$ cat src/rtl/serial_sub_ctrl.sv
// serial_sub_ctrl: bit-serial subtractor sequencer.
// One full_sub cell is reused WIDTH times, LSB first, to form
// diff = a - b - bin (mod 2^WIDTH) and the final borrow bout.
//
// Handshake (start/done):
//   - start is sampled only while idle (IDLE) or presenting a result (DONE).
//     A sampled start loads the operands on that edge; starts seen during
//     RUN are dropped, never queued.
//   - busy is high for exactly WIDTH cycles per operation (RUN state).
//   - done is a one-cycle pulse (DONE state). diff/bout are valid from
//     done until the next accepted start; busy and done are never both high.
//   - start held high in DONE launches the next operation back-to-back.
// dbg_state exposes the FSM encoding (0=IDLE, 1=RUN, 2=DONE) for observation.

// ---------------------------------------------------------------------------
// full_sub: one-bit full subtractor, i_a - i_b - i_bin.
// ---------------------------------------------------------------------------
module full_sub (
  input  logic i_a,
  input  logic i_b,
  input  logic i_bin,
  output logic o_diff,
  output logic o_bout
);

  logic w_axb;

  // Difference is the XOR of all three bits; borrow when the subtrahend
  // side (b plus incoming borrow) outweighs a.
  always_comb begin
    w_axb  = i_a ^ i_b;
    o_diff = w_axb ^ i_bin;
    o_bout = (~i_a & i_b) | (~w_axb & i_bin);
  end

endmodule

// ---------------------------------------------------------------------------
// serial_sub_ctrl: control FSM, operand shifters and result accumulator.
// ---------------------------------------------------------------------------
module serial_sub_ctrl #(
  parameter int WIDTH = 8
) (
  input  logic             clk,
  input  logic             rst_n,
  input  logic             start,
  input  logic [WIDTH-1:0] a,
  input  logic [WIDTH-1:0] b,
  input  logic             bin,
  output logic             busy,
  output logic             done,
  output logic [WIDTH-1:0] diff,
  output logic             bout,
  output logic [1:0]       dbg_state
);

  // Counter just wide enough to index WIDTH bit positions.
  localparam int CW = (WIDTH > 1) ? $clog2(WIDTH) : 1;

  localparam logic [1:0] S_IDLE = 2'd0;
  localparam logic [1:0] S_RUN  = 2'd1;
  localparam logic [1:0] S_DONE = 2'd2;

  localparam logic [CW-1:0] CNT_LAST = CW'(WIDTH - 1);
  localparam logic [CW-1:0] CNT_ONE  = CW'(1);

  // State and datapath registers.
  logic [1:0]       r_state;
  logic [WIDTH-1:0] r_a_sh;
  logic [WIDTH-1:0] r_b_sh;
  logic             r_brw;
  logic [CW-1:0]    r_cnt;
  logic [WIDTH-1:0] r_diff;
  logic             r_bout;

  // Combinational helpers.
  logic [1:0] w_state_nxt;
  logic       w_accept;
  logic       w_last;
  logic       w_fs_diff;
  logic       w_fs_bout;

  // The single shared subtractor cell always looks at the operand LSBs
  // and the running borrow; its outputs only matter while in RUN.
  full_sub u_full_sub (
    .i_a    (r_a_sh[0]),
    .i_b    (r_b_sh[0]),
    .i_bin  (r_brw),
    .o_diff (w_fs_diff),
    .o_bout (w_fs_bout)
  );

  // Decode whether a new request is taken this cycle and whether the
  // current RUN cycle handles the most significant bit.
  always_comb begin
    w_accept = start & ((r_state == S_IDLE) | (r_state == S_DONE));
    w_last   = (r_state == S_RUN) & (r_cnt == CNT_LAST);
  end

  // Next-state logic; the unused encoding falls back to IDLE.
  always_comb begin
    w_state_nxt = S_IDLE;
    case (r_state)
      S_IDLE:  w_state_nxt = w_accept ? S_RUN : S_IDLE;
      S_RUN:   w_state_nxt = w_last ? S_DONE : S_RUN;
      S_DONE:  w_state_nxt = w_accept ? S_RUN : S_IDLE;
      default: w_state_nxt = S_IDLE;
    endcase
  end

  // State register; reset aborts any operation in flight.
  always_ff @(posedge clk or negedge rst_n) begin
    if (!rst_n) begin
      r_state <= S_IDLE;
    end else begin
      r_state <= w_state_nxt;
    end
  end

  // Datapath: load operands on an accepted start, otherwise shift one bit
  // per RUN cycle. Result bits enter at the top so that after WIDTH cycles
  // the LSB computed first has reached bit 0. diff/bout hold outside RUN.
  always_ff @(posedge clk or negedge rst_n) begin
    if (!rst_n) begin
      r_a_sh <= '0;
      r_b_sh <= '0;
      r_brw  <= 1'b0;
      r_cnt  <= '0;
      r_diff <= '0;
      r_bout <= 1'b0;
    end else if (w_accept) begin
      r_a_sh <= a;
      r_b_sh <= b;
      r_brw  <= bin;
      r_cnt  <= '0;
      r_diff <= '0;
      r_bout <= 1'b0;
    end else if (r_state == S_RUN) begin
      r_a_sh <= {1'b0, r_a_sh[WIDTH-1:1]};
      r_b_sh <= {1'b0, r_b_sh[WIDTH-1:1]};
      r_diff <= {w_fs_diff, r_diff[WIDTH-1:1]};
      r_brw  <= w_fs_bout;
      r_cnt  <= r_cnt + CNT_ONE;
      if (w_last) begin
        r_bout <= w_fs_bout;
      end
    end
  end

  // Outputs decoded straight from state so that reset clears them at once.
  always_comb begin
    busy      = (r_state == S_RUN);
    done      = (r_state == S_DONE);
    diff      = r_diff;
    bout      = r_bout;
    dbg_state = r_state;
  end

endmodule

$ cat config.mk
export PLATFORM = ihp-sg13g2
export DESIGN_NAME = serial_sub_ctrl
export DESIGN_NICKNAME = d
export VERILOG_FILES = /design/src/rtl/serial_sub_ctrl.sv
export SDC_FILE = /design/constraint.sdc
export NUM_CORES = 1
export LEC_CHECK = 0
export BUFFER_PORTS_ARGS = -buffer_cell sg13g2_buf_2
export CORE_UTILIZATION = 58
export CTS_CLUSTER_SIZE = 5
export DETAILED_ROUTE_END_ITERATION = 6
export MAX_ROUTING_LAYER = Metal4
export PLACE_DENSITY = 0.86
export SYNTH_ARGS = -nofsm -noshare
export SYNTH_HDL_FRONTEND = slang
export SYNTH_SLANG_ARGS = --single-unit
$ cat constraint.sdc
create_clock -name clk -period 2.2 [get_ports clk]
set_input_delay 0.44 -clock clk [delete_from_list [all_inputs] [get_ports clk]]
set_output_delay 0.44 -clock clk [all_outputs]
set_load 0.05 [all_outputs]
$ cat ihp-sg13g2_excerpts/config.mk
# From ihp-sg13g2/config.mk (excerpt)
# A value set with ?= is a default, which the design's own settings replace.
export DONT_USE_CELLS += \
sg13g2_lgcp_1 \
sg13g2_sighold \
sg13g2_slgcp_1 \
sg13g2_dfrbp_2
export IO_PLACER_V ?= Metal2
export IO_PLACER_H ?= Metal3
export MIN_ROUTING_LAYER    ?= Metal2
export MAX_ROUTING_LAYER    ?= Metal5
$ cat ihp-sg13g2_excerpts/tech.lef
# From ihp-sg13g2/lef/sg13g2_tech.lef (excerpt)
LAYER Metal1
  TYPE ROUTING ;
  DIRECTION HORIZONTAL ;
  PITCH 0.42 ;
  WIDTH 0.16 ;
END Metal1
LAYER Metal2
  TYPE ROUTING ;
  DIRECTION VERTICAL ;
  PITCH 0.48 ;
  WIDTH 0.20 ;
END Metal2
LAYER Metal3
  TYPE ROUTING ;
  DIRECTION HORIZONTAL ;
  PITCH 0.42 ;
  WIDTH 0.20 ;
END Metal3
LAYER Metal4
  TYPE ROUTING ;
  DIRECTION VERTICAL ;
  PITCH 0.48 ;
  WIDTH 0.20 ;
END Metal4
LAYER Metal5
  TYPE ROUTING ;
  DIRECTION HORIZONTAL ;
  PITCH 0.42 ;
  WIDTH 0.20 ;
END Metal5
# From ihp-sg13g2/lef/sg13g2_stdcell.lef (excerpt)
SITE CoreSite
  CLASS CORE ;
  SIZE 0.48 BY 3.78 ;
END CoreSite
$ cat ihp-sg13g2_excerpts/setRC.tcl
# From ihp-sg13g2/setRC.tcl (excerpt)
# kohm/um and pF/um, for estimates until the routed wires are extracted.
set_layer_rc -layer Metal2 -resistance 2.53519E-03 -capacitance 1.69121E-04
set_layer_rc -layer Metal3 -resistance 1.54329E-03 -capacitance 1.82832E-04
set_layer_rc -layer Metal4 -resistance 6.31424E-04 -capacitance 1.66454E-04
set_layer_rc -layer Metal5 -resistance 6.84051E-04 -capacitance 8.57431E-05
set_wire_rc -signal -resistance 2.07259E-03 -capacitance 1.73072E-04
set_wire_rc -clock -resistance 2.48603E-03 -capacitance 1.44812E-04
$ cat ihp-sg13g2_excerpts/cells.lib
/* An excerpt, not the whole library; the values are those that the flow read. It holds, for a
   selection of cell families, the type with the most instances after synthesis (run 1). It also
   covers part of the worst setup path after synthesis (run 1). Some of that path's arcs have their
   delay table, in full. The other tables are samples, cut to their first index points. Everything
   else is left out. */
/* ihp-sg13g2/lib/sg13g2_stdcell_typ_1p20V_25C.lib */
library (sg13g2_stdcell_typ_1p20V_25C) {
  delay_model : table_lookup;
  capacitive_load_unit (1,pf);
  leakage_power_unit : "1pW";
  time_unit : "1ns";
  voltage_unit : "1V";
  nom_temperature : 25;
  nom_voltage : 1.2;
  operating_conditions (sg13g2_stdcell_typ_1p20V_25C) {
    process : 1;
    temperature : 25;
    voltage : 1.2;
  }
  power_lut_template (POWER_7x7ds1) {
    variable_1 : input_transition_time;
    variable_2 : total_output_net_capacitance;
  }
  lu_table_template (TIMING_DELAY_7x7ds1) {
    variable_1 : input_net_transition;
    variable_2 : total_output_net_capacitance;
  }
  power_lut_template (passive_POWER_7x1ds1) {
    variable_1 : input_transition_time;
  }
  cell (sg13g2_buf_8) {
    area : 23.5872;
    pin (X) {
      direction : "output";
      function : "A";
      timing () {
        related_pin : "A";
        timing_sense : positive_unate;
        timing_type : combinational;
        cell_rise (TIMING_DELAY_7x7ds1) {
          index_1 ("0.0186, 0.0966, 0.174, 0.3294, 0.6408, 1.263, 2.5074");
          index_2 ("0.001, 0.1872, 0.312, 0.5184, 0.864, 1.44, 2.4");
          values ( \
            "0.0558704, 0.128711, 0.172578, 0.244419, 0.365035, 0.565099, 0.898737", \
            "0.0936785, 0.167695, 0.211413, 0.283443, 0.403843, 0.604508, 0.938082", \
            "0.118276, 0.194256, 0.23788, 0.309986, 0.430223, 0.630608, 0.964049", \
            "0.153844, 0.234287, 0.277558, 0.348997, 0.468887, 0.668695, 1.00243", \
            "0.202884, 0.292883, 0.335451, 0.406911, 0.526009, 0.725633, 1.05896", \
            "0.269509, 0.377137, 0.419155, 0.489546, 0.608051, 0.806617, 1.13888", \
            "0.359444, 0.487487, 0.536873, 0.606497, 0.725066, 0.923544, 1.25452" \
          );
        }
      }
    }
    pin (A) {
      direction : "input";
      capacitance : 0.00856578;
      rise_capacitance : 0.00870885;
      fall_capacitance : 0.00842272;
    }
  }
  cell (sg13g2_dfrbpq_1) {
    area : 48.9888;
    cell_leakage_power : 510.516;
    pin (Q) {
      direction : "output";
      function : "IQ";
    }
    pin (CLK) {
      direction : "input";
      capacitance : 0.00276968;
      rise_capacitance : 0.00296935;
      fall_capacitance : 0.00253673;
      internal_power () {
        rise_power (passive_POWER_7x1ds1) {
          index_1 ("0.0186, 0.0966");
          values ( \
            "0.0110468, 0.0106605" \
          );
        }
      }
    }
    pin (D) {
      direction : "input";
      capacitance : 0.00141962;
      rise_capacitance : 0.00140953;
      fall_capacitance : 0.00142972;
    }
    pin (RESET_B) {
      direction : "input";
      capacitance : 0.00508666;
      rise_capacitance : 0.00509659;
      fall_capacitance : 0.00507838;
    }
    ff (IQ,IQN) {
      clear : "RESET_B'";
      clocked_on : "CLK";
      next_state : "D";
    }
  }
  cell (sg13g2_inv_1) {
    area : 5.4432;
    cell_leakage_power : 63.0032;
    pin (Y) {
      direction : "output";
      function : "!(A)";
      timing () {
        related_pin : "A";
        timing_sense : negative_unate;
        timing_type : combinational;
        cell_rise (TIMING_DELAY_7x7ds1) {
          index_1 ("0.0186, 0.0966, 0.174, 0.3294, 0.6408, 1.263, 2.5074");
          index_2 ("0.001, 0.0234, 0.039, 0.0648, 0.108, 0.18, 0.3");
          values ( \
            "0.0205647, 0.0848969, 0.128137, 0.199515, 0.318905, 0.518173, 0.849492", \
            "0.0398334, 0.127379, 0.172342, 0.243951, 0.363448, 0.563548, 0.894211", \
            "0.0494593, 0.16103, 0.211237, 0.285953, 0.405855, 0.604919, 0.93662", \
            "0.06145, 0.213087, 0.276414, 0.363301, 0.491278, 0.693125, 1.02497", \
            "0.0755205, 0.288689, 0.374069, 0.487653, 0.64212, 0.86334, 1.20383", \
            "0.0904964, 0.386189, 0.508826, 0.663145, 0.869187, 1.1435, 1.52963", \
            "0.103076, 0.507299, 0.680755, 0.904929, 1.19043, 1.56201, 2.05537" \
          );
        }
      }
    }
    pin (A) {
      direction : "input";
      capacitance : 0.00286745;
      rise_capacitance : 0.0029192;
      fall_capacitance : 0.00281571;
    }
  }
  cell (sg13g2_mux2_1) {
    area : 18.144;
    cell_leakage_power : 246.339;
    pin (X) {
      direction : "output";
      function : "(!S*A0)+(S*A1)";
      internal_power () {
        related_pin : "S";
        rise_power (POWER_7x7ds1) {
          index_1 ("0.0186, 0.0966");
          index_2 ("0.001, 0.0234, 0.039");
          values ( \
            "0.00907677, 0.00945737, 0.00948487", \
            "0.00898543, 0.00934673, 0.00940513" \
          );
        }
      }
    }
    pin (A0) {
      direction : "input";
      capacitance : 0.00278055;
      rise_capacitance : 0.00282301;
      fall_capacitance : 0.00273808;
    }
    pin (A1) {
      direction : "input";
      capacitance : 0.00288461;
      rise_capacitance : 0.0029269;
      fall_capacitance : 0.00284232;
    }
    pin (S) {
      direction : "input";
      capacitance : 0.00505031;
      rise_capacitance : 0.00509659;
      fall_capacitance : 0.00500403;
    }
  }
  cell (sg13g2_nand2_1) {
    area : 7.2576;
    cell_leakage_power : 81.2456;
    pin (Y) {
      direction : "output";
      function : "!(A*B)";
    }
    pin (A) {
      direction : "input";
      capacitance : 0.00288593;
      rise_capacitance : 0.00292764;
      fall_capacitance : 0.00284422;
    }
    pin (B) {
      direction : "input";
      capacitance : 0.00297812;
      rise_capacitance : 0.00309603;
      fall_capacitance : 0.0028602;
    }
  }
  cell (sg13g2_nand2b_2) {
    area : 14.5152;
    pin (Y) {
      direction : "output";
      function : "!(!A_N*B)";
      timing () {
        related_pin : "A_N";
        timing_sense : positive_unate;
        timing_type : combinational;
        cell_fall (TIMING_DELAY_7x7ds1) {
          index_1 ("0.0186, 0.0966, 0.174, 0.3294, 0.6408, 1.263, 2.5074");
          index_2 ("0.001, 0.0468, 0.078, 0.1296, 0.216, 0.36, 0.6");
          values ( \
            "0.0842136, 0.188233, 0.254974, 0.364938, 0.548765, 0.855287, 1.36588", \
            "0.122387, 0.226631, 0.293458, 0.40356, 0.587554, 0.894106, 1.40512", \
            "0.148539, 0.254066, 0.320917, 0.431082, 0.615266, 0.92166, 1.43262", \
            "0.18721, 0.295218, 0.362141, 0.472347, 0.656424, 0.963047, 1.47398", \
            "0.240283, 0.354225, 0.421262, 0.53126, 0.715459, 1.02227, 1.53309", \
            "0.305728, 0.43165, 0.497936, 0.608675, 0.79228, 1.09934, 1.60973", \
            "0.386684, 0.53154, 0.601177, 0.71073, 0.894434, 1.20021, 1.71059" \
          );
        }
      }
    }
    pin (A_N) {
      direction : "input";
      capacitance : 0.00219968;
      rise_capacitance : 0.00223209;
      fall_capacitance : 0.00216728;
    }
    pin (B) {
      direction : "input";
      capacitance : 0.00561566;
      rise_capacitance : 0.00570838;
      fall_capacitance : 0.00552294;
    }
  }
  cell (sg13g2_o21ai_1) {
    area : 9.072;
    cell_leakage_power : 126.64;
    pin (Y) {
      direction : "output";
      function : "!((A1+A2)*B1)";
    }
    pin (A1) {
      direction : "input";
      capacitance : 0.00337155;
      rise_capacitance : 0.00346418;
      fall_capacitance : 0.00327892;
    }
    pin (A2) {
      direction : "input";
      capacitance : 0.0033406;
      rise_capacitance : 0.00352754;
      fall_capacitance : 0.00315366;
    }
    pin (B1) {
      direction : "input";
      capacitance : 0.00320963;
      rise_capacitance : 0.00329962;
      fall_capacitance : 0.00311964;
    }
  }
}
* The excerpt's cells in the synthesized netlist (run 1)
** Instances and area
- dfrbpq_1 :: number 31, total area 1518.7 µm²
- o21ai_1 :: number 19, total area 172.4 µm²
- mux2_1 :: number 18, total area 326.6 µm²
- inv_1 :: number 13, total area 70.8 µm²
- nand2_1 :: number 9, total area 65.3 µm²
- buf_8 :: number 2, total area 47.2 µm²
- nand2b_2 :: number 1, total area 14.5 µm²
- other types (18) :: number 37, total area 424.4 µm²
- total :: number 130, total area 2639.8 µm²

* Worst setup path after synthesis (run 1), arc by arc
No wires, ideal clock.
** Start of the path
- Kind :: flip-flop to output port
- Clock arrival at the launching flip-flop :: 0.0000 ns
** Arcs
- dfrbpq_1 :: timing arc CLK->Q, edges rise->fall, input transition 0.0000 ns, load capacitance 0.0566 pF, cell delay 0.2737 ns
- nand2b_2 :: timing arc A_N->Y, edges fall->fall, input transition 0.1775 ns, load capacitance 0.0084 pF, cell delay 0.1665 ns
- buf_8 :: timing arc A->X, edges fall->fall, input transition 0.0770 ns, load capacitance 0.0424 pF, cell delay 0.1056 ns
- inv_1 :: timing arc A->Y, edges fall->rise, input transition 0.0331 ns, load capacitance 0.0185 pF, cell delay 0.0777 ns
- buf_8 :: timing arc A->X, edges rise->rise, input transition 0.0835 ns, load capacitance 0.0777 pF, cell delay 0.1177 ns
** End of the path
- Arrival time :: 0.7413 ns
- Required time :: 1.7600 ns
- Path slack :: 1.0187 ns

==> summary.md, run 1 <==
The post-CTS setup repair buffer count came out at 0. The upper clock frequency limit was 708 MHz; the combinational power share was 34.5%. The die covers 10500 um2. The cell area that synthesis handed to floorplanning was 2640 um2. The later pin in the worst-skew pair is clocked with a latency of 0.22 ns. The initial antenna violation count is 0, and the instance area after placement is 2860 um2. The flow ran to the end, and the final reports show no timing, DRC or antenna violations. The fill cell instance count of the final layout came out at 205.

After synthesis, the cell types taking the most area are sg13g2_dfrbpq_1, sg13g2_mux2_1, sg13g2_o21ai_1. The die height came out at 102 um. The floorplan step defined a core boundary enclosing 4320 um2. The via count of the first global-routing pass was 1138; the max-slew violation count was 0.

By startpoint and endpoint, the worst setup path is classified as reg2out. The tools report the count of nets left with antenna violations after detail routing as 0. Number of cells on the worst hold path: 2. The share of layout cells above drive strength 1 was 23.9%.

The number of clock buffers added by TritonCTS is 9. The areal power density over the cells is 730 nW/um2, and the count of unique library cells instantiated by Yosys is 25. STA puts the critical path data required time at 1.76 ns. For this design the static power due to leakage is 101 nW. The transition time at the pin with the least slew margin came out at 0.236 ns. The flow inserted 0 tap cells.

STA classifies the critical path startpoint as a flip-flop. The number of nets in the synthesized netlist is 150. TritonCTS built the clock tree.

The startpoint of the most critical hold path is diff[0]$_DFFE_PN0P_. The detail-routed via count per cell is 6.09, and the number of iterations in the first detailed-routing pass is 4. Leaving out fill and tap cells, the most frequent cells in the layout are sg13g2_buf_2, sg13g2_dfrbpq_1, sg13g2_o21ai_1, sg13g2_mux2_1, sg13g2_inv_1. The remaining global-route overflow was 0.

The tools report the number of placed instances with taps included as 166. The number of instances resized during post-cts repair is 0. The largest total area in the synthesized netlist belongs to sg13g2_dfrbpq_1.

Relative to the synthesized area, the layout overhead comes to 11.8%. Final-report hold violation count: 0. For this run, global-route usage on Metal2 was measured as 19.1%. The number of max-fanout violations in the final report is 0, and the normalized max-slew margin is 90.6%.

The internal portion of the total power is 1.50 mW. STA classifies the critical path endpoint as a primary output. The sequential cell fraction of total power was 56.4%; the sequential-to-total area share from yosys stat was 57.5%. The path with the worst hold slack has its endpoint at diff[0]$_DFFE_PN0P_. The logs give 33 for the number of top-level pins and 0.97 ns for the worst path arrival time.

The initial utilization of the core area, before any placement, comes to 61.1%. The clock network accounts for 9.1% of the total power. Across all register-to-register paths, the minimum setup slack is 1.03 ns.

After the first detailed-routing iteration, the DRC count stood at 67. The final routed wire length divided by cell count works out to 25.6 um. For this run, the post-layout net count is 197. The repair_antennas step left the layout with diodes totalling 0.

The post-detailed-route DRC marker count is 0, and the total routed wirelength is 4.50 mm. The run gives 1 as the yosys synthesis warning count. For this run, global-route usage on Metal3 was measured as 8.87%.

The total global-route track usage is 9.28%. After synthesis the netlist holds a flip-flop and latch count of 31. Width of the die: 102 um. For this design the total switching power over the nets is 0.655 mW. The largest fanout on the critical path came out at 8. The min-delay analysis places its worst path in the category reg2reg.

The clock sink count was 31; the final critical delay including setup and external delays was 1.41 ns. The estimated wirelength of the detail-placed design came out at 3.57 mm. The startpoint identified for the worst register-to-register timing path is dbg_state[0]$_DFF_PN0_.

Summing over every cut layer, the via total after detailed routing is 1072. The floorplan has 17 rows. Post-route clock period utilization: 64.2%. The tools report the number of standard cells in the final layout excluding fillers as 176. The completed layout was analyzed and its total power is 2.15 mW. The clock transition at the registers of the reported paths is 0.05 ns, and the finished layout cell area is 2950 um2. Max-cap violations in this run came to 0. At the end of routability-driven placement, the weighted congestion stood at 0.607. VDD sags by at most 5.91 mV.

The logs give 7.54 mm for the global-route wire length before repair and 0 ns for the accumulated negative setup slack. Clock skew on the completed layout was measured at 0.00542 ns. A synthesized cell averages 20.3 um2.

Clock tree synthesis selected as its root buffer the cell sg13g2_buf_2. Setup repair after global routing left no endpoint under its margin. Global routing consumed, on the Metal4 layer, 0% of the routing resources. For the number of H-tree branching levels, the log shows 3. The area share of the largest cell type after synthesis came out at 57.5%. The tools report the reg-to-reg critical path endpoint as r_a_sh[0]$_DFFE_PN0P_.

The setup-violating endpoint count in the final report is 0, and the largest net degree at the start of global routing is 9. The number of standard cells after synthesis is 130, and the number of hold-repair buffers added at the cts stage is 0. In this run the most used layer during global routing was Metal2.

The cell count of the worst reg-to-reg path was 5. The most common library cell in the layout ignoring fill and taps is sg13g2_buf_2. The net switching share of the total power was 30.4%; the maximum buffer depth of the clock tree was 2. Buffers placed on the I/O ports in this run total 32.
-- worst max path at each step --
stage | startpoint | slack (ns) | endpoint
2_1_floorplan | dbg_state[1]$_DFF_PN0_ | 1.02 | busy
5_1_grt | dbg_state[0]$_DFF_PN0_ | 0.67 | busy
6_report | dbg_state[0]$_DFF_PN0_ | 0.79 | busy
3_3_place_gp | start | 0.93 | r_b_sh[7]$_DFFE_PN0P_
4_1_cts | dbg_state[0]$_DFF_PN0_ | 0.78 | busy
3_5_place_dp | start | 0.87 | r_b_sh[3]$_DFFE_PN0P_
-- power by group through the flow --
stage	Clock, mW	Combinational (mW)	Sequential, mW
after floorplan	0	0.513	1.33
after global placement	0	0.713	1.21
after detailed placement	0	0.740	1.22
after CTS	0.202	0.746	1.22
after global routing	0.229	0.818	1.23
final	0.196	0.743	1.21
-- cell usage after synthesis (all sizes together) --
| cell | n |
|---|---|
| dfrbpq | 31 |
| nor2 | 5 |
| xnor2 | 2 |
| o21ai | 19 |
| nand3 | 6 |
| buf | 8 |
| xor2 | 1 |
| a22oi | 5 |
| inv | 13 |
| or2 | 1 |
| a221oi | 2 |
| mux2 | 18 |
| or3 | 1 |
| nand2 | 9 |
| nor2b | 2 |
| a21o | 1 |
| nand3b | 1 |
| a21oi | 2 |
| and2 | 1 |
| nand2b | 2 |
-- metrics by stage --
step	utilization (%)	hold slack (ns)	worst slack, ns
CTS	68.4	0.300	0.776
finish	68.4	0.293	0.788
detailed placement	66.3	0.287	0.875
floorplan	-	0.276	1.02
global placement	66.3	0.281	0.925
global route	68.4	0.325	0.670
-- cell type report --
class                           instances  area (um2)  share of cell area (%)
Inverter                               13        70.8                    2.40
Sequential cell                        31        1520                    51.4
Timing Repair Buffer                   44         377                    12.8
Multi-Input combinational cell         78         898                    30.4
Clock buffer                            9        81.6                    2.77
Clock inverter                          1        5.44                   0.184
-- sequential cells by signal, summed over array words and instances, names as in the netlist --
signal,count
r_cnt,3
dbg_state,2
r_a_sh,8
bout,1
r_b_sh,8
diff,8
r_brw,1
-- metal layers --
| metal | part of all wire [%] | up-vias | wire length [um] |
|---|---|---|---|
| Metal5 | 0 | - | 0 |
| Metal4 | 2.2 | 0 | 101 |
| Metal3 | 40 | 30 | 1790 |
| Metal2 | 58 | 481 | 2620 |
| Metal1 | - | 561 | - |
-- critical path, cell delays in order, from the launching register on --
cell             delay, ns
sg13g2_dfrbpq_1       0.25
sg13g2_nand2b_2       0.12
sg13g2_inv_1          0.18
sg13g2_buf_2          0.20
-- cells by family after synthesis --
kind of cell	count (synthesis)	synth area share, %
mux	18	12.4
compound gates	29	10.9
xor+xnor	3	1.65
simple gates	28	9.14
flops	31	57.5
buf+inv	21	8.45
(Power assumes the default switching activity.)
==> run 2, diff against run 1 <==
--- a/config.mk
+++ b/config.mk
@@ -5,12 +5,13 @@
 export SDC_FILE = /design/constraint.sdc
 export NUM_CORES = 1
 export LEC_CHECK = 0
+export ABC_AREA = 1
 export BUFFER_PORTS_ARGS = -buffer_cell sg13g2_buf_2
-export CORE_UTILIZATION = 58
+export CORE_UTILIZATION = 53
 export CTS_CLUSTER_SIZE = 5
 export DETAILED_ROUTE_END_ITERATION = 6
 export MAX_ROUTING_LAYER = Metal4
-export PLACE_DENSITY = 0.86
+export PLACE_DENSITY = 0.8
 export SYNTH_ARGS = -nofsm -noshare
 export SYNTH_HDL_FRONTEND = slang
 export SYNTH_SLANG_ARGS = --single-unit
==> constraint.sdc (replaced) <==
create_clock -name clk -period 1.3 [get_ports clk]
set_input_delay 0.26 -clock clk [delete_from_list [all_inputs] [get_ports clk]]
set_output_delay 0.26 -clock clk [all_outputs]
set_load 0.05 [all_outputs]
==> summary.md, run 2 <==
The final-layout worst hold slack came out at 0.200 ns (was 0.293 ns). The end of the critical path was busy (unchanged). The tools report the yosys synthesis warning count as 1 (unchanged). The estimated wirelength of the detail-placed design came out at 3.52 mm (was 3.57 mm). For the data required time at the worst endpoint, the log shows 1.04 ns (was 1.76 ns). The logs give 0 (unchanged) for the max-capacitance violation count and 0 (unchanged) for the count of inserted antenna diode cells. For the sequential-to-total area share from yosys stat, the log shows 59.2% (was 57.5%). The width of the die is 105 um (was 102 um). The type of the worst setup path is reg2out (unchanged). The total nets after synthesis is 178 (was 150). Count of nets left with antenna violations after detail routing: 0 (unchanged). For the number of DRC markers after the initial detailed-route iteration, the log shows 82 (was 67). The largest fanout on the critical path was 7 (was 8). Number of top-level pins: 33 (unchanged). Of the available clock period, the critical path in the final layout requires 81.7%. The post-detailed-route DRC marker count was 0 (unchanged).

For the finished layout, the period the worst path requires is 1.06 ns. For the max-slew violation count, the log shows 0 (unchanged). The most common library cell in the layout ignoring fill and taps was sg13g2_buf_2 (unchanged).

Source of the critical timing path: dbg_state[0]$_DFF_PN0_ (unchanged). The multiplexer share of the synthesized area came out at 0% (was 12.4%). Setup repair after global routing left no endpoint under its margin.

The via count of the first global-routing pass was 1251 (was 1138); the share of layout cells above drive strength 1 was 23.7% (was 23.9%). The number of CTS-inserted buffers was 9 (unchanged); the die height was 105 um (was 102 um). The worst path arrival time was 0.80 ns (was 0.97 ns). For the final-report hold violation count, the log shows 0 (unchanged). The run gives 2.55 mm (was 2.62 mm) as the wire length on Metal2.

The amount of wire on Metal4 after detailed routing is 99 um (was 101 um), and the total global-route track usage is 8.78% (was 9.28%). The maximum VDD drop was 9.70 mV (was 5.91 mV). The tools report the number of instances resized during post-cts repair as 0 (unchanged). The tools report the initial core utilization as 54.6% (was 61.1%). Worst hold-check path type: in2reg (was reg2reg).

The number of flip-flops and latches in the synthesized netlist was 31 (unchanged); the number of hold-repair buffers added at the cts stage was 0 (unchanged). The post-route total power is 3.58 mW (was 2.15 mW). Largest cells by area after synthesis: sg13g2_dfrbpq_1, sg13g2_nand2_1, sg13g2_o21ai_1 (was sg13g2_dfrbpq_1, sg13g2_mux2_1, sg13g2_o21ai_1).

Clock root buffer master: sg13g2_buf_2 (unchanged). The tools report the area used by sequential logic in the layout as 1520 um2 (unchanged). The number of H-tree branching levels came out at 3 (unchanged). The global-route wire length before repair came out at 7.45 mm (was 7.54 mm). The run gives 818 um2 (was 898 um2) as the area taken by multi-input logic gates. The combinational family with the most area after synthesis is simple AND/OR/NAND/NOR gates (was multiplexers). For the Metal3 wire length, the log shows 1.90 mm (was 1.79 mm).

The synthesized area divided by synthesized cell count works out to 16.2 um2 (was 20.3 um2). The xor and xnor area share after synthesis is 0% (was 1.65%). The post-synthesis compound-gate area fraction works out to 14.3% (was 10.9%). The cell count of the worst reg-to-reg path was 7 (was 5). For the largest net degree at the start of global routing, the log shows 9 (unchanged).

Most frequent cells in the layout: sg13g2_buf_2, sg13g2_nand2_1, sg13g2_dfrbpq_1, sg13g2_o21ai_1, sg13g2_inv_1 (was sg13g2_buf_2, sg13g2_dfrbpq_1, sg13g2_o21ai_1, sg13g2_mux2_1, sg13g2_inv_1). The remaining global-route overflow was 0 (unchanged); the finished layout cell area was 2950 um2 (about the same). The origin of the critical flop-to-flop path was dbg_state[0]$_DFF_PN0_ (unchanged).

Most common library cells after synthesis: sg13g2_nand2_1, sg13g2_dfrbpq_1, sg13g2_o21ai_1, sg13g2_inv_1, sg13g2_nor2_1 (was sg13g2_dfrbpq_1, sg13g2_o21ai_1, sg13g2_mux2_1, sg13g2_inv_1, sg13g2_nand2_1). The element type at the critical path start was a flip-flop (unchanged). The run gives 2570 um2 (was 2640 um2) as the cell area after synthesis. The flow ran to the end, and the final reports show no timing, DRC or antenna violations. For the number of standard cells in the final layout excluding fillers, the log shows 207 (was 176). The reg-to-reg critical path endpoint is r_b_sh[5]$_DFFE_PN0P_ (was r_a_sh[0]$_DFFE_PN0P_). Share of synthesized cell area in and, or, nand and nor gates: 17.5% (was 9.14%). The clock transition at the registers of the reported paths is 0.05 ns (about the same). The largest clock skew in the final design was 0.00676 ns (was 0.00542 ns); the via count was 1176 (was 1072). The number of iterations in the first detailed-routing pass is 4 (unchanged). The logs give 0.30 ns (was 1.03 ns) for the setup slack of the worst register-to-register path and 4700 um2 (was 4320 um2) for the standard cell core area. The biggest area consumer among synthesized cells is sg13g2_dfrbpq_1 (unchanged).

The most common cell in the synthesized netlist was sg13g2_nand2_1 (was sg13g2_dfrbpq_1). The run gives 2870 um2 (was 2860 um2) as the instance area after placement. The row count was 18 (was 17); the normalized max-slew margin was 90.8% (was 90.6%). For the accumulated negative setup slack, the log shows 0 ns (unchanged). For the total routed wirelength, the log shows 4.55 mm (was 4.50 mm).

TritonCTS built the clock tree. The logs give 228 (was 197) for the net count reported at finish and 119 nW (was 101 nW) for the reported leakage power. The logs give 0.23 ns (was 0.22 ns) for the source-to-sink clock delay at the later pin of the worst-skew pair and 31 (unchanged) for the clock sink count.

The transition time at the pin with the least slew margin is 0.230 ns (was 0.236 ns). The logs give 16 (was 25) for the count of unique library cells instantiated by Yosys and 158 (was 130) for the number of standard cells after synthesis. The post-CTS setup repair buffer count was 0 (unchanged); the upper clock frequency limit was 942 MHz. Number of max-fanout violations in the final report: 0 (unchanged).

The areal power density over the cells was 1210 nW/um2 (was 730 nW/um2). The tools report the number of placed instances with taps included as 197 (was 166). The number of buffer cells added on primary ports was 32 (unchanged); the final routed wire length divided by cell count was 22.0 um (was 25.6 um). The logs give 0 (unchanged) for the initial antenna violation count and 0 (unchanged) for the tap cell count. The fill cell instance count of the final layout was 274 (was 205); the area share of the largest cell type after synthesis was 59.2% (was 57.5%).

The detail-routed via count per cell is 5.68 (was 6.09). The overall die area came out at 10900 um2 (was 10500 um2). For the maximum buffer depth of the clock tree, the log shows 2 (unchanged). Endpoint type of the worst setup path: a primary output (unchanged). The setup-violating endpoint count in the final report was 0 (unchanged).

The final weighted congestion of routability-driven global placement is 0.592 (was 0.607). Most instantiated flip-flop cell in the synthesis netlist: sg13g2_dfrbpq_1 (unchanged). The area added between synthesis and finish is 15.1% (was 11.8%).
-- run 2: changes by cell type after synthesis, sizes merged, moves of 2 or more --
cell and delta:
nand2 +34, mux2 -18, inv +10, a21oi +7, nor2 +5, a22oi +3
o21ai +3, a221oi -2, buf -2, nand2b -2, nand3 -2, xnor2 -2
-- run 2: area by class of cell --
| class | instances | area share [%] |
|---|---|---|
| sequential | 31 | 51.4 |
| clock buffer | 9 | 2.76 |
| multi-input combinational | 98 | 27.7 |
| timing repair buffer | 45 | 13.0 |
| clock inverter | 1 | 0.184 |
| inverter | 23 | 4.91 |
-- run 2: how the worst min path moves through the flow --
stage	from	depth (start not counted)	to
floorplan	r_cnt[1]$_DFFE_PN0P_	2	r_cnt[1]$_DFFE_PN0P_
global placement	r_b_sh[4]$_DFFE_PN0P_	2	r_b_sh[4]$_DFFE_PN0P_
detailed placement	r_cnt[1]$_DFFE_PN0P_	2	r_cnt[1]$_DFFE_PN0P_
CTS	a[7]	3	r_a_sh[7]$_DFFE_PN0P_
global route	a[7]	3	r_a_sh[7]$_DFFE_PN0P_
finish	a[7]	3	r_a_sh[7]$_DFFE_PN0P_
-- run 2: power by group --
group / switching [mW] / total [mW] / internal (mW)
Combinational: 0.806 / 1.19 / 0.382
Sequential: 0.162 / 2.05 / 1.89
Clock: 0.206 / 0.344 / 0.138
-- run 2: cells by family (layout without fill, tap and decap cells) --
kind of cell / Yosys count / after routing
AO/OA/AOI/OAI: 39 / 39
buffers and inverters: 29 / 78
flip-flops: 31 / 31
AND/OR/NAND/NOR: 59 / 59
-- run 2: through the flow --
stage          utilization, %  setup slack, ns
4_1_cts                  62.8            0.227
5_1_grt                  62.8            0.156
6_report                 62.8            0.238
2_1_floorplan               -            0.311
3_5_place_dp             61.0            0.240
3_3_place_gp             61.0            0.290
-- run 2: critical path, stage by stage (launching register included) --
cell and delay (ns):
sg13g2_dfrbpq_1 0.23, sg13g2_nand2_2 0.13, sg13g2_inv_4 0.06, sg13g2_buf_2 0.15
-- run 2: routing by layer --
metal	vias up	track usage [%]	share of wire, %
Metal1	629	-	-
Metal4	0	0	2.2
Metal2	523	17.0	56
Metal3	24	9.23	42
Metal5	-	-	0
